==> config.mk <==
export PLATFORM = asap7
export DESIGN_NAME = imm_ext_pipe_flat
export DESIGN_NICKNAME = d
export VERILOG_FILES = /design/src/rtl/imm_ext_pipe_if.sv /design/src/rtl/imm_ext_pipe.sv /design/src/flat_wrapper.sv
export SDC_FILE = /design/constraint.sdc
export NUM_CORES = 1
export LEC_CHECK = 0
export ABC_CLOCK_PERIOD_IN_PS = 290
export BUFFER_PORTS_ARGS = -buffer_cell BUFx4_ASAP7_75t_R
export CAP_MARGIN = 0
export CORE_UTILIZATION = 57
export CORNER = TC
export CTS_BUF_LIST = BUFx8_ASAP7_75t_R
export DETAILED_ROUTE_END_ITERATION = 10
export MAX_ROUTING_LAYER = M5
export PLACE_DENSITY = 0.9
export SETUP_SLACK_MARGIN = 5.0
export SLEW_MARGIN = 20
export SYNTH_ARGS = -nofsm -noshare
export SYNTH_HDL_FRONTEND = slang
export SYNTH_SLANG_ARGS = --single-unit
==> constraint.sdc <==
# times in ps, capacitances in fF
create_clock -name clk -period 290 [get_ports clk]
set_clock_uncertainty 10 [all_clocks]
set_input_delay 29 -clock clk [delete_from_list [all_inputs] [get_ports clk]]
set_output_delay 29 -clock clk [all_outputs]
set_load 5 [all_outputs]
==> src/rtl/imm_ext_pipe_if.sv <==
// Handshake bundle for the immediate generator: upstream immediate/mode,
// flush, downstream result and status flags.
interface imm_ext_pipe_if #(
  parameter int IN_W  = 16,
  parameter int OUT_W = 32
);
  logic             in_valid;
  logic             in_ready;
  logic [IN_W-1:0]  inp;
  logic [2:0]       mode;
  logic             flush;
  logic [OUT_W-1:0] res;
  logic             out_valid;
  logic             out_ready;
  logic             prefix_pending;
  logic             err;

  modport master (
    output in_valid, inp, mode, flush, out_ready,
    input  in_ready, res, out_valid, prefix_pending, err
  );

  modport slave (
    input  in_valid, inp, mode, flush, out_ready,
    output in_ready, res, out_valid, prefix_pending, err
  );
endinterface

==> src/rtl/imm_ext_pipe.sv <==
// Registered immediate generator. One-cycle latency, valid/ready on both
// sides; a PREFIX beat supplies the upper IN_W bits of the next immediate.
module imm_ext_pipe #(
  parameter int IN_W  = 16,
  parameter int OUT_W = 32
) (
  input  logic           clk,
  input  logic           rst_n,
  imm_ext_pipe_if.slave  bus
);
  generate
    if (OUT_W < 2*IN_W) begin : g_bad_width
      $error("imm_ext_pipe: OUT_W must be >= 2*IN_W");
    end
  endgenerate

  localparam logic [2:0] M_ZERO   = 3'd0;
  localparam logic [2:0] M_SIGN   = 3'd1;
  localparam logic [2:0] M_UPPER  = 3'd2;
  localparam logic [2:0] M_BRANCH = 3'd3;
  localparam logic [2:0] M_PREFIX = 3'd4;

  typedef enum logic {IDLE, PREFIXED} state_t;

  state_t            state_q, state_d;
  logic [IN_W-1:0]   pfx_q, pfx_d;
  logic [OUT_W-1:0]  res_q, res_d;
  logic              ov_q, ov_d;
  logic              err_q, err_d;
  logic              in_ready;
  logic              acc;
  logic [2*IN_W-1:0] x_wide;
  logic [OUT_W-1:0]  zx, sx, ext;

  // Ready only depends on whether the output slot frees up this cycle.
  assign in_ready           = !ov_q || bus.out_ready;
  assign acc                = bus.in_valid && in_ready;
  assign bus.in_ready       = in_ready;
  assign bus.res            = res_q;
  assign bus.out_valid      = ov_q;
  assign bus.err            = err_q;
  assign bus.prefix_pending = (state_q == PREFIXED);
  assign x_wide             = {pfx_q, bus.inp};

  // Operand extension: narrow field alone, or prefix:field when a prefix waits.
  always_comb begin
    zx = OUT_W'(bus.inp);
    sx = OUT_W'($signed(bus.inp));
    if (state_q == PREFIXED) begin
      zx = OUT_W'(x_wide);
      sx = OUT_W'($signed(x_wide));
    end
    case (bus.mode)
      M_SIGN:   ext = sx;
      M_UPPER:  ext = zx << IN_W;
      M_BRANCH: ext = sx << 2;
      default:  ext = zx;  // ZERO and reserved encodings
    endcase
  end

  // Next-state: prefix FSM, output slot, error pulse; flush overrides all.
  always_comb begin
    state_d = state_q;
    pfx_d   = pfx_q;
    res_d   = res_q;
    ov_d    = ov_q && !bus.out_ready;
    err_d   = 1'b0;
    if (acc) begin
      if (bus.mode == M_PREFIX) begin
        pfx_d   = bus.inp;
        err_d   = (state_q == PREFIXED);  // second prefix: last one wins
        state_d = PREFIXED;
      end else begin
        res_d   = ext;
        ov_d    = 1'b1;
        err_d   = (bus.mode > M_PREFIX);
        state_d = IDLE;
      end
    end
    if (bus.flush) begin
      state_d = IDLE;
      pfx_d   = '0;
      res_d   = res_q;
      ov_d    = 1'b0;
      err_d   = 1'b0;
    end
  end

  // State and output registers.
  always_ff @(posedge clk or negedge rst_n) begin
    if (!rst_n) begin
      state_q <= IDLE;
      pfx_q   <= '0;
      res_q   <= '0;
      ov_q    <= 1'b0;
      err_q   <= 1'b0;
    end else begin
      state_q <= state_d;
      pfx_q   <= pfx_d;
      res_q   <= res_d;
      ov_q    <= ov_d;
      err_q   <= err_d;
    end
  end
endmodule

==> src/flat_wrapper.sv <==
// flat-port wrapper written by rule: the top's interface ports become plain ports
module imm_ext_pipe_flat 
#(
  parameter int IN_W  = 16,
  parameter int OUT_W = 32
)
  (clk, rst_n, bus_in_valid, bus_inp, bus_mode, bus_flush, bus_out_ready, bus_in_ready, bus_res, bus_out_valid, bus_prefix_pending, bus_err);
  imm_ext_pipe_if #(.IN_W(IN_W), .OUT_W(OUT_W)) bus_i ();
  input  logic clk;
  input  logic rst_n;
  input wire logic [$bits(bus_i.in_valid)-1:0] bus_in_valid;
  input wire logic [$bits(bus_i.inp)-1:0] bus_inp;
  input wire logic [$bits(bus_i.mode)-1:0] bus_mode;
  input wire logic [$bits(bus_i.flush)-1:0] bus_flush;
  input wire logic [$bits(bus_i.out_ready)-1:0] bus_out_ready;
  output wire logic [$bits(bus_i.in_ready)-1:0] bus_in_ready;
  output wire logic [$bits(bus_i.res)-1:0] bus_res;
  output wire logic [$bits(bus_i.out_valid)-1:0] bus_out_valid;
  output wire logic [$bits(bus_i.prefix_pending)-1:0] bus_prefix_pending;
  output wire logic [$bits(bus_i.err)-1:0] bus_err;
  assign bus_i.in_valid = bus_in_valid;
  assign bus_i.inp = bus_inp;
  assign bus_i.mode = bus_mode;
  assign bus_i.flush = bus_flush;
  assign bus_i.out_ready = bus_out_ready;
  assign bus_in_ready = bus_i.in_ready;
  assign bus_res = bus_i.res;
  assign bus_out_valid = bus_i.out_valid;
  assign bus_prefix_pending = bus_i.prefix_pending;
  assign bus_err = bus_i.err;
  imm_ext_pipe #(.IN_W(IN_W), .OUT_W(OUT_W)) u_core (.clk(clk), .rst_n(rst_n), .bus(bus_i));
endmodule
# Yosys cells after proc, flatten, opt, wreduce, memory -nomap -nowiden
# Index checks and enable logic that the tools add are counted.
# word_totals
word_cells	36
reg_bits	51
output_inout_bits	36
inputBits	24
mem_bits_ro	0
ram_bits	0
mem_count	0
latchBits	0
# classes
shifts	0
n_mux	15
add_sub_neg	0
bitwise_logic	2
order_cmp	1
n_reduce_logical	9
n_eq_ne	4
mul	0
div	0
# ops
cell	count
$pmux W32 S3	1
$mux W32	2
$mux W16	3
$mux W1	9
$eq A3 B2 Y1 const B	2
$reduce_bool A2 Y1	2
$eq A3 B1 Y1 const B	1
$eq A3 B3 Y1 const B	1
$gt A3 B3 Y1 const B	1
$reduce_and A3 Y1	1
$logic_and A1 B1 Y1	2
$logic_not A1 Y1	2
$not A1 Y1	2
$reduce_and A2 Y1	1
$logic_or A1 B1 Y1	1

# Logic depth before layout (Yosys ltp)
# Gate-level depths: netlist of run 1.
# depth
depth_word	5
depth_mapped	6
mapped_depth_nobuf	4

# Worst setup path after synthesis of run 1
# No wires, ideal clock.
# synth_timing
path_kind	reg-to-reg
from	register u_core.ov_q (netlist: u_core.bus.out_valid)
to	register u_core.res_q[19] (netlist: u_core.bus.res[19])
synth_period_minus_slack_ps	238.0
path_stages_with_launch	6
arrival_ps	199.5
path_buffers	1
setup_slack_ps	52.0
required_time_ps	251.5
setup_ps	28.5
cell_sequence	DFFASRHQNx1 > OAI21x1 > AO211x2 > BUFx6f > NOR2x2 > AOI22x1
# synth_between
elab_chain_cells	4
# synth_lines
item	line_no	rtl
from (decl)	imm_ext_pipe.sv:28	logic ov_q, ov_d;
from (signal assigned)	imm_ext_pipe.sv:101	ov_q <= ov_d;
$logic_not A1 Y1	imm_ext_pipe.sv:36	assign in_ready = !ov_q || bus.out_ready;
$logic_or A1 B1 Y1	imm_ext_pipe.sv:36	
$logic_and A1 B1 Y1	imm_ext_pipe.sv:37	assign acc = bus.in_valid && in_ready;
$reduce_and A3 Y1 (no line)	-	
to (signal assigned)	imm_ext_pipe.sv:100	res_q <= res_d;
to (decl)	imm_ext_pipe.sv:27	logic [OUT_W-1:0] res_q, res_d;
# Every way passes these cells.
# A chain may end at the register's enable or synchronous reset.

# Final worst setup path of run 1
# layout_timing
from	register u_core.state_q (netlist: u_core.bus.prefix_pending)
to	register u_core.res_q[29] (netlist: u_core.bus.res[29])
# layout_between
elab_chain_cells	2
word_cells_on_any_way	3
cone_classes	3 x mux
# layout_lines
item	line_no	rtl
from (decl)	imm_ext_pipe.sv:25	state_t state_q, state_d;
from (signal assigned)	imm_ext_pipe.sv:98	state_q <= state_d;
$mux W32	imm_ext_pipe.sv:49	if (state_q == PREFIXED) begin
$pmux W32 S3 (*)	imm_ext_pipe.sv:53	case (bus.mode)
# Mark *: on every way between the ends. The rest lies on a longest branch, timed or not.

==> results of run 1 <==
-- how the worst min path moves through the flow --
| stage | from | end | slack, ps | cells after the start |
|---|---|---|---|---|
| floorplan | rst_n | u_core.bus.err | -2 | 0 |
| global placement | bus_flush | u_core.bus.out_valid | 45 | 2 |
| detailed placement | bus_flush | u_core.bus.out_valid | 45 | 2 |
| CTS | bus_inp[4] | u_core.pfx_q[4] | 0.2 | 2 |
| global route | bus_inp[12] | u_core.pfx_q[12] | 0.8 | 2 |
| finish | bus_inp[12] | u_core.pfx_q[12] | 2 | 2 |
-- worst max-delay path, cell delays in order (launching register included) --
cell	delay, ps
DFFASRHQNx1	96
NAND2x1	66
AOI211x1	29
OR5x1	48
OA21x2	19
-- sequential cells by signal, summed over array words and instances (netlist names) --
signal                     flops
u_core.bus.prefix_pending      1
u_core.bus.res                32
u_core.bus.err                 1
u_core.bus.out_valid           1
u_core.pfx_q                  16
-- cell usage after synthesis, types with 4 or more instances --
| master | instances | area, um^2 |
|---|---|---|
| OA222x2 | 7 | 1.22 |
| AO22x2 | 10 | 1.46 |
| DFFASRHQNx1 | 51 | 19.3 |
| INVx1 | 62 | 2.71 |
| AND3x1 | 7 | 0.612 |
| AO22x1 | 6 | 0.787 |
| OR2x2 | 7 | 0.612 |
| NAND2x1 | 5 | 0.437 |
| BUFx2 | 10 | 0.729 |
| OR3x1 | 4 | 0.350 |
| BUFx6f | 7 | 1.02 |
| AO221x1 | 14 | 2.04 |
| NOR2x1 | 8 | 0.700 |
| OA21x2 | 38 | 3.88 |
| AOI22x1 | 13 | 1.90 |
| AO21x1 | 8 | 0.700 |
| OA211x2 | 8 | 0.933 |
-- per-stage QoR --
stage	hold slack, ps	setup WS [ps]	instances
after floorplan	-2.16	52.0	345
after global placement	44.6	26.7	454
after detailed placement	45.4	23.6	454
after CTS	0.152	21.7	474
after global routing	0.826	13.4	478
final	2.37	17.6	478
-- layer usage --
| metal | vias up | GRT usage | part of all wire |
|---|---|---|---|
| M7 | - | - | 0 |
| M6 | 0 | - | 0 |
| M5 | 0 | 0.0218 | 0.024 |
| M4 | 30 | 0.0357 | 0.14 |
| M3 | 282 | 0.216 | 0.51 |
| M2 | 1795 | 0.231 | 0.32 |
| M1 | 1222 | - | - |
-- cell families (layout without fill, tap and decap cells) --
family	Yosys count	in the layout	synth area share
AO/OA/AOI/OAI	115	115	0.339
buffers and inverters	85	156	0.117
flip-flops	51	51	0.448
AND/OR/NAND/NOR	43	43	0.0947
other	1	51	0.00101
-- cell usage in the layout (no fill, tap or decap), drive strengths merged --
cell type	n
AOI22	13
AND3	7
AO21	8
INV	64
AO221	14
AND5	1
OR3	4
NOR2	11
AOI211	2
AO32	2
OA222	7
AND2	3
AOI21	1
BUF	92
OA31	2
OA211	8
OR5	1
TIEHI	51
NAND2	5
AND4	4
OAI21	3
AO211	1
DFFASRHQN	51
AO22	16
OA21	38
OR2	7
-- power by group --
group / switching [mW] / internal (mW)
Clock: 0.0663 / 0.0826
Combinational: 0.114 / 0.0920
Sequential: 0.0152 / 0.194
Total: 0.195 / 0.369
-- final cells by class --
| type | instances | area share |
|---|---|---|
| flip-flops and latches | 51 | 0.355 |
| multi-input cells | 158 | 0.344 |
| repair buffers | 85 | 0.152 |
| inverters | 63 | 0.0512 |
| tie cells | 51 | 0.0410 |
| well taps | 62 | 0.0332 |
| clock buffers | 7 | 0.0225 |
| clock inverters | 1 | 0.000803 |
-- repair_timing --
action / CTS / global route
hold endpoints to repair: 63 / 4
setup endpoints to repair: 0 / 0
hold buffers: 12 / 4
==> flow_summary.ini, run 1 <==
[die]
core_area_um2 = 72.3
die_h_um = 10.7
ios = 60
fp-row-count = 31
dieArea_um2 = 114
start_util = 0.596
die_x_um = 10.7

[sta]
fmax_ghz = 3.67
slew_headroom = 0.622
final.setup.tns_ps = 0
setup_viol = 0
post-route-period-util = 0.939
drv_slew = 0
rsz0062_at_grt = no
tightest_slew_ps = 121
finalHoldViolCount = 0
min_period_ps = 272

[cts]
cts_made_buffers = 5
clk_root_buffer_cell = BUFx8
clock_latency_ps = 49
path_clk_slew_ps = 19
cts_tree = built
cts_setup_buffers = 0
cts_buffer_depth = 2
htree_num_levels = 2
cts.sinks = 51
ctsResizeCount = 0

[route]
drc = 0
wl_m3_um = 481
wire_per_inst_um = 1.97
ant_nets = 0
wl_m2_um = 305
via_per_inst = 6.96
drt_pass1_iterations = 4
vias = 3329
wl_m4_um = 133
drt_wl_total_um = 943
dr.first_iter.drc_count = 74

[min_path]
min_path_type = in2reg

[final_layout]
drive_gt1_frac = 0.418
multiInputGateArea_um2 = 18.7
regArea_um2 = 19.3
fin_nets = 439
stdcell_area_um2 = 54.4
syn2layout_area_growth_pct = 26.2
diodes = 0
n_fill_cell = 340
fin_util = 0.753

[logic_synthesis]
async_flop_share = 1.00
synthesis.area_um2 = 43.1
syn_avg_cell_area_um2 = 0.146
synth_seq_cells = 51
synth_warnings = 1
synth-seq-area-share = 0.448
netlist_instances = 295
synthFlopType = DFFASRHQNx1
yosysUniqueCellTypes = 33

[power]
total_power_uw = 564
p_leak_nw = 38.4
irDropWorstVdd_mv = 4.28
pwr_density_cell_nw_per_um2 = 10400

[setup_path]
critPathKind = reg2reg
cp.required_ps = 326
r2r_slack_ps = 18
arrival_ps = 308
setup.worst_path.end = u_core.bus.res[29]
r2r-end = u_core.bus.res[29]
crit_start = u_core.bus.prefix_pending
start_kind = flop
end_kind = flop
crit_fanout = 11
r2r_start = u_core.bus.prefix_pending
rr_worst_depth = 4

[placement]
dp_hpwl_um = 669
portBuffers = 59
gp_congestion = 0.607
dpl_cell_area_um2 = 52.0

[global_routing]
grt.total_usage = 0.135
grt_pass1_wl_um = 1510
grt_overflow = 0
grt_max_degree = 52
grt_pass1_vias = 3107

[job]
cap_violations = 0

[status]
status = finished clean
(Power assumes the default switching activity.)
==> run 2, diff against run 1 <==
CELL_PAD_IN_SITES_DETAIL_PLACEMENT = 1   (was not set)
CELL_PAD_IN_SITES_GLOBAL_PLACEMENT = 2   (was not set)
CORE_UTILIZATION = 39   (was 57)
HOLD_SLACK_MARGIN = 10.0   (was not set)
PLACE_DENSITY = not set   (was 0.9)
PLACE_DENSITY_LB_ADDON = 0.1   (was not set)
==> run 2 against run 1 <==
  * Count of clock-buffer cells in the layout down 2
  * Worst setup slack worse by 3.9 ps
  * Global-route usage down 2.2 points
  * Via count up 0.93%
  * Wire length up 14%
  * Largest cell class unchanged
==> flow_summary.ini, run 2 (same netlist as run 1, synthesis figures left out) <==
[status]
status = finished clean

[setup_path]
critPathKind = reg2reg
start_kind = flop
cp.required_ps = 313
slowest_delay_ps = 70
setup.worst_path.end = u_core.bus.res[2]
crit_slowest_cell = DFFASRHQNx1
r2r_slack_ps = 14
critical_path_buf_inv_count = 1
r2r_start = u_core.bus.out_valid
crit_start = u_core.bus.out_valid
arrival_ps = 300
r2r-end = u_core.bus.res[2]
cp_cell_sequence = OAI21x1 > AO211x2 > BUFx6f > AO221x1 > OA21x2
cp_top_family = compound AO/OA/AOI/OAI gates
rr_worst_depth = 5
worstSetupPathDepth = 5
end_kind = flop
crit_fanout = 14

[die]
dieArea_um2 = 157
ios = 60
core_area_um2 = 107
start_util = 0.401
die_x_um = 12.5
fp-row-count = 38
die_h_um = 12.5

[placement]
gp_congestion = 0.565
preCtsSetupSlack_ps = 19.6
dp_hpwl_um = 749
portBuffers = 59

[sta]
tightest_slew_ps = 119
slew_headroom = 0.629
post-route-period-util = 0.953
fmax_ghz = 3.62
drv_slew = 0
setup_ws_ps = 13.7
final.setup.tns_ps = 0
min_period_ps = 276
finalHoldViolCount = 0
setup_viol = 0
rsz0062_at_grt = no

[route]
vias = 3360
wl_m4_um = 67
via_per_inst = 6.67
wl_m2_um = 443
drc = 0
drt_pass1_iterations = 3
wire_per_inst_um = 2.13
dr.first_iter.drc_count = 134
ant_nets = 0
drt_wl_total_um = 1080
wl_m3_um = 529

[final_layout]
final_cell_mix = 64 x INVx1, 59 x BUFx4, 51 x DFFASRHQNx1, 51 x TIEHIx1, 38 x OA21x2
drive_gt1_frac = 0.432
largest_reg_flops = 32
n_fill_cell = 731
syn2layout_area_growth_pct = 28.7
fin_nets = 451
layout_commonest_cell = INVx1
diodes = 0

[cts]
ctsResizeCount = 0
path_clk_slew_ps = 18
clock_latency_ps = 50
htree_num_levels = 2
cts_tree = built
cts_hold_buf = 22
cts.sinks = 51
cts_buffer_depth = 2
clk_root_buffer_cell = BUFx8
cts_made_buffers = 5
cts_setup_buffers = 0

[power]
power.share.clock = 0.237
pwr-share-seq = 0.382
p_switching_uw = 199
comb_power_share = 0.381
pwr_density_cell_nw_per_um2 = 9880
p_leak_nw = 39.0
irDropWorstVdd_mv = 3.99
internal-power_uw = 350
sw_frac_of_total = 0.362

[min_path]
min_path_type = in2reg

[global_routing]
grt.total_usage = 0.113
grt_max_degree = 45
grt_overflow = 0
grt_pass1_vias = 3282
grt_pass1_wl_um = 1690

[job]
cap_violations = 0
## run 2: cell types whose count changed in the layout (fill, tap and decap cells not counted), sizes merged
cell | previous run | this run
BUF | 92 | 102
INV | 64 | 66
## run 2: through the flow
stage | util | instances | power [mW] | area [um^2] | hold WS [ps]
detailed placement | 0.491 | 473 | 0.418 | 52.8 | 45.6
global route | 0.516 | 504 | 0.568 | 55.5 | 13.0
floorplan | - | 345 | 0.346 | 45.3 | -2.16
global placement | 0.491 | 473 | 0.417 | 52.8 | 46.3
finish | 0.516 | 504 | 0.548 | 55.5 | 13.3
CTS | 0.516 | 503 | 0.553 | 55.4 | 10.7
## run 2: power groups by stage
stage,sequential (mW),combinational [mW],clock [mW]
floorplan,0.211,0.135,0
global placement,0.214,0.204,0
detailed placement,0.214,0.204,0
CTS,0.210,0.210,0.133
global route,0.211,0.218,0.139
finish,0.210,0.209,0.130
## run 2: layout make-up
class                   instances  area, um^2  share of cell area
clock buffers                   5       0.875              0.0158
clock inverters                 3       0.146             0.00263
inverters                      63        2.78              0.0502
multi-input cells             158        18.7               0.337
flip-flops and latches         51        19.3               0.348
well taps                      76        2.22              0.0399
tie cells                      51        2.23              0.0402
repair buffers                 97        9.19               0.166
## run 2: how the worst min path moves through the flow
stage                   from  slack [ps]                        end  cells past startpoint
2_1_floorplan          rst_n          -2             u_core.bus.err                      0
3_5_place_dp       bus_flush          46       u_core.bus.out_valid                      2
3_3_place_gp       bus_flush          46       u_core.bus.out_valid                      2
5_1_grt        bus_out_ready          13  u_core.bus.prefix_pending                      4
4_1_cts         bus_in_valid          11  u_core.bus.prefix_pending                      4
6_report       bus_out_ready          13  u_core.bus.prefix_pending                      4
## run 2: metal layers
| metal | global-route usage | part of all wire |
|---|---|---|
| M2 | 0.202 | 0.41 |
| M3 | 0.177 | 0.49 |
| M4 | 0.0203 | 0.062 |
| M5 | 0.0232 | 0.032 |
| M6 | - | 0 |
| M7 | - | 0 |
## run 2: worst reg2reg max path, stage delays in order, from the launching register on
cell and delay, ps:
DFFASRHQNx1 70, OAI21x1 35, AO211x2 58, BUFx6f 38, AO221x1 28, OA21x2 22
==> run 3, diff against run 2 <==
ABC_CLOCK_PERIOD_IN_PS = 330   (was 290)
CORE_UTILIZATION = 42   (was 39)
clock period = 330 ps   (was 290 ps; I/O delays follow)
==> run 3 against run 2 <==
  * The run now ends with hold timing unresolved
  * Largest power group unchanged
  * Worst hold slack worse by 14 ps
  * Maximum frequency down 0.75%
  * Power shrank 13%
  * Non-clock buffer count decreased by 10
  * Critical path depth unchanged
  * Highest routed layer unchanged
  * Cell area down 1.7%
  * Critical path type unchanged
==> flow_summary.ini, run 3 (same netlist as run 1, synthesis figures left out) <==
[die]
start_util = 0.428
die_x_um = 12.1
core_area_um2 = 101
dieArea_um2 = 147
die_h_um = 12.1
ios = 60
fp-row-count = 37

[placement]
gp_congestion = 0.554
dpl_cell_area_um2 = 52.0
portBuffers = 59
place_inst = 463
dp_hpwl_um = 712

[power]
p_leak_nw = 37.6
total_power_uw = 479
pwr_density_cell_nw_per_um2 = 8780
irDropWorstVdd_mv = 3.11

[cts]
cts_made_buffers = 5
htree_num_levels = 2
cts_tree = built
path_clk_slew_ps = 18
ctsResizeCount = 0
cts.sinks = 51
clock_latency_ps = 50
cts_setup_buffers = 0
cts_buffer_depth = 2
clk_root_buffer_cell = BUFx8

[sta]
setup_viol = 0
slew_headroom = 0.476
final.setup.tns_ps = 0
drv_slew = 0
tightest_slew_ps = 168
min_period_ps = 278
rsz0062_at_grt = no
whs_ps = -0.562
fmax_ghz = 3.59
post-route-period-util = 0.844
finalHoldViolCount = 1

[setup_path]
cp.required_ps = 353
critPathKind = reg2reg
start_kind = flop
arrival_ps = 302
end_kind = flop
rr_worst_depth = 5
crit_fanout = 15

[global_routing]
grt_pass1_vias = 3249
grt.total_usage = 0.114
grt_max_degree = 52
grt_overflow = 0
grt_pass1_wl_um = 1670

[route]
wire_per_inst_um = 2.11
drc = 0
ant_nets = 0
via_per_inst = 6.82
drt_pass1_iterations = 4
drt_wl_total_um = 1040
vias = 3357
dr.first_iter.drc_count = 96

[final_layout]
syn2layout_area_growth_pct = 26.4
diodes = 0
stdcell_count = 492
n_fill_cell = 728
layout_commonest_cell = INVx1
largest_reg_flops = 32
stdcell_area_um2 = 54.5
drive_gt1_frac = 0.419
fin_nets = 441
final_cell_mix = 64 x INVx1, 59 x BUFx4, 51 x DFFASRHQNx1, 51 x TIEHIx1, 38 x OA21x2

[status]
status = finished, violations left
violations = hold timing

[job]
cap_violations = 0

[min_path]
min_path_type = in2async
==> run 3: final cells by class <==
| type | count | area (um^2) | share of cell area |
|---|---|---|---|
| well taps | 74 | 2.16 | 0.0396 |
| flip-flops and latches | 51 | 19.3 | 0.355 |
| multi-input cells | 158 | 18.7 | 0.343 |
| inverters | 63 | 2.78 | 0.0511 |
| tie cells | 51 | 2.23 | 0.0409 |
| repair buffers | 87 | 8.28 | 0.152 |
| clock inverters | 3 | 0.146 | 0.00267 |
| clock buffers | 5 | 0.875 | 0.0160 |
==> run 3: final timing paths <==
kind                                        endpoint  slack [ps]                  from
max                                u_core.bus.res[4]          52  u_core.bus.out_valid
min                             u_core.bus.out_valid        -0.6                 rst_n
max reg2reg                        u_core.bus.res[4]          52  u_core.bus.out_valid
min reg2reg                       u_core.bus.res[22]          46    u_core.bus.res[22]
max in group asynchronous         u_core.bus.res[30]         255                 rst_n
min in group clk           u_core.bus.prefix_pending          12             bus_flush
==> run 3: power by group <==
part	switching (mW)	internal (mW)	leakage [nW]	total (mW)
logic	0.100	0.0809	27.7	0.181
clock network	0.0600	0.0538	1.30	0.114
registers	0.0132	0.171	8.58	0.184
total	0.173	0.305	37.6	0.479
==> run 3: critical path, stage by stage, from the launching register on <==
cell and delay (ps):
DFFASRHQNx1 69, OAI21x1 34, AO211x2 60, BUFx3 39
AO221x1 24, OA21x2 22
==> run 3: layer usage <==
layer	wire length (um)	track usage	part of all wire	up-vias
M1	-	-	-	1226
M5	33	0.0233	0.032	0
M6	0	-	0	0
M7	0	-	0	-
M3	506	0.178	0.49	186
M4	72	0.0207	0.069	37
M2	424	0.206	0.41	1908
==> run 3: metrics by stage <==
step,setup WS [ps],util,hold WS [ps]
floorplan,92.0,-,1.84
global placement,53.6,0.515,47.0
detailed placement,50.4,0.515,47.3
CTS,50.8,0.541,10.9
global route,43.3,0.541,11.2
finish,51.6,0.541,-0.562
==> run 3: timing repair <==
item / CTS / global route
endpoints found under the hold margin: 70 / 0
endpoints found under the setup margin: 0 / 0
hold buffers: 21 / 0
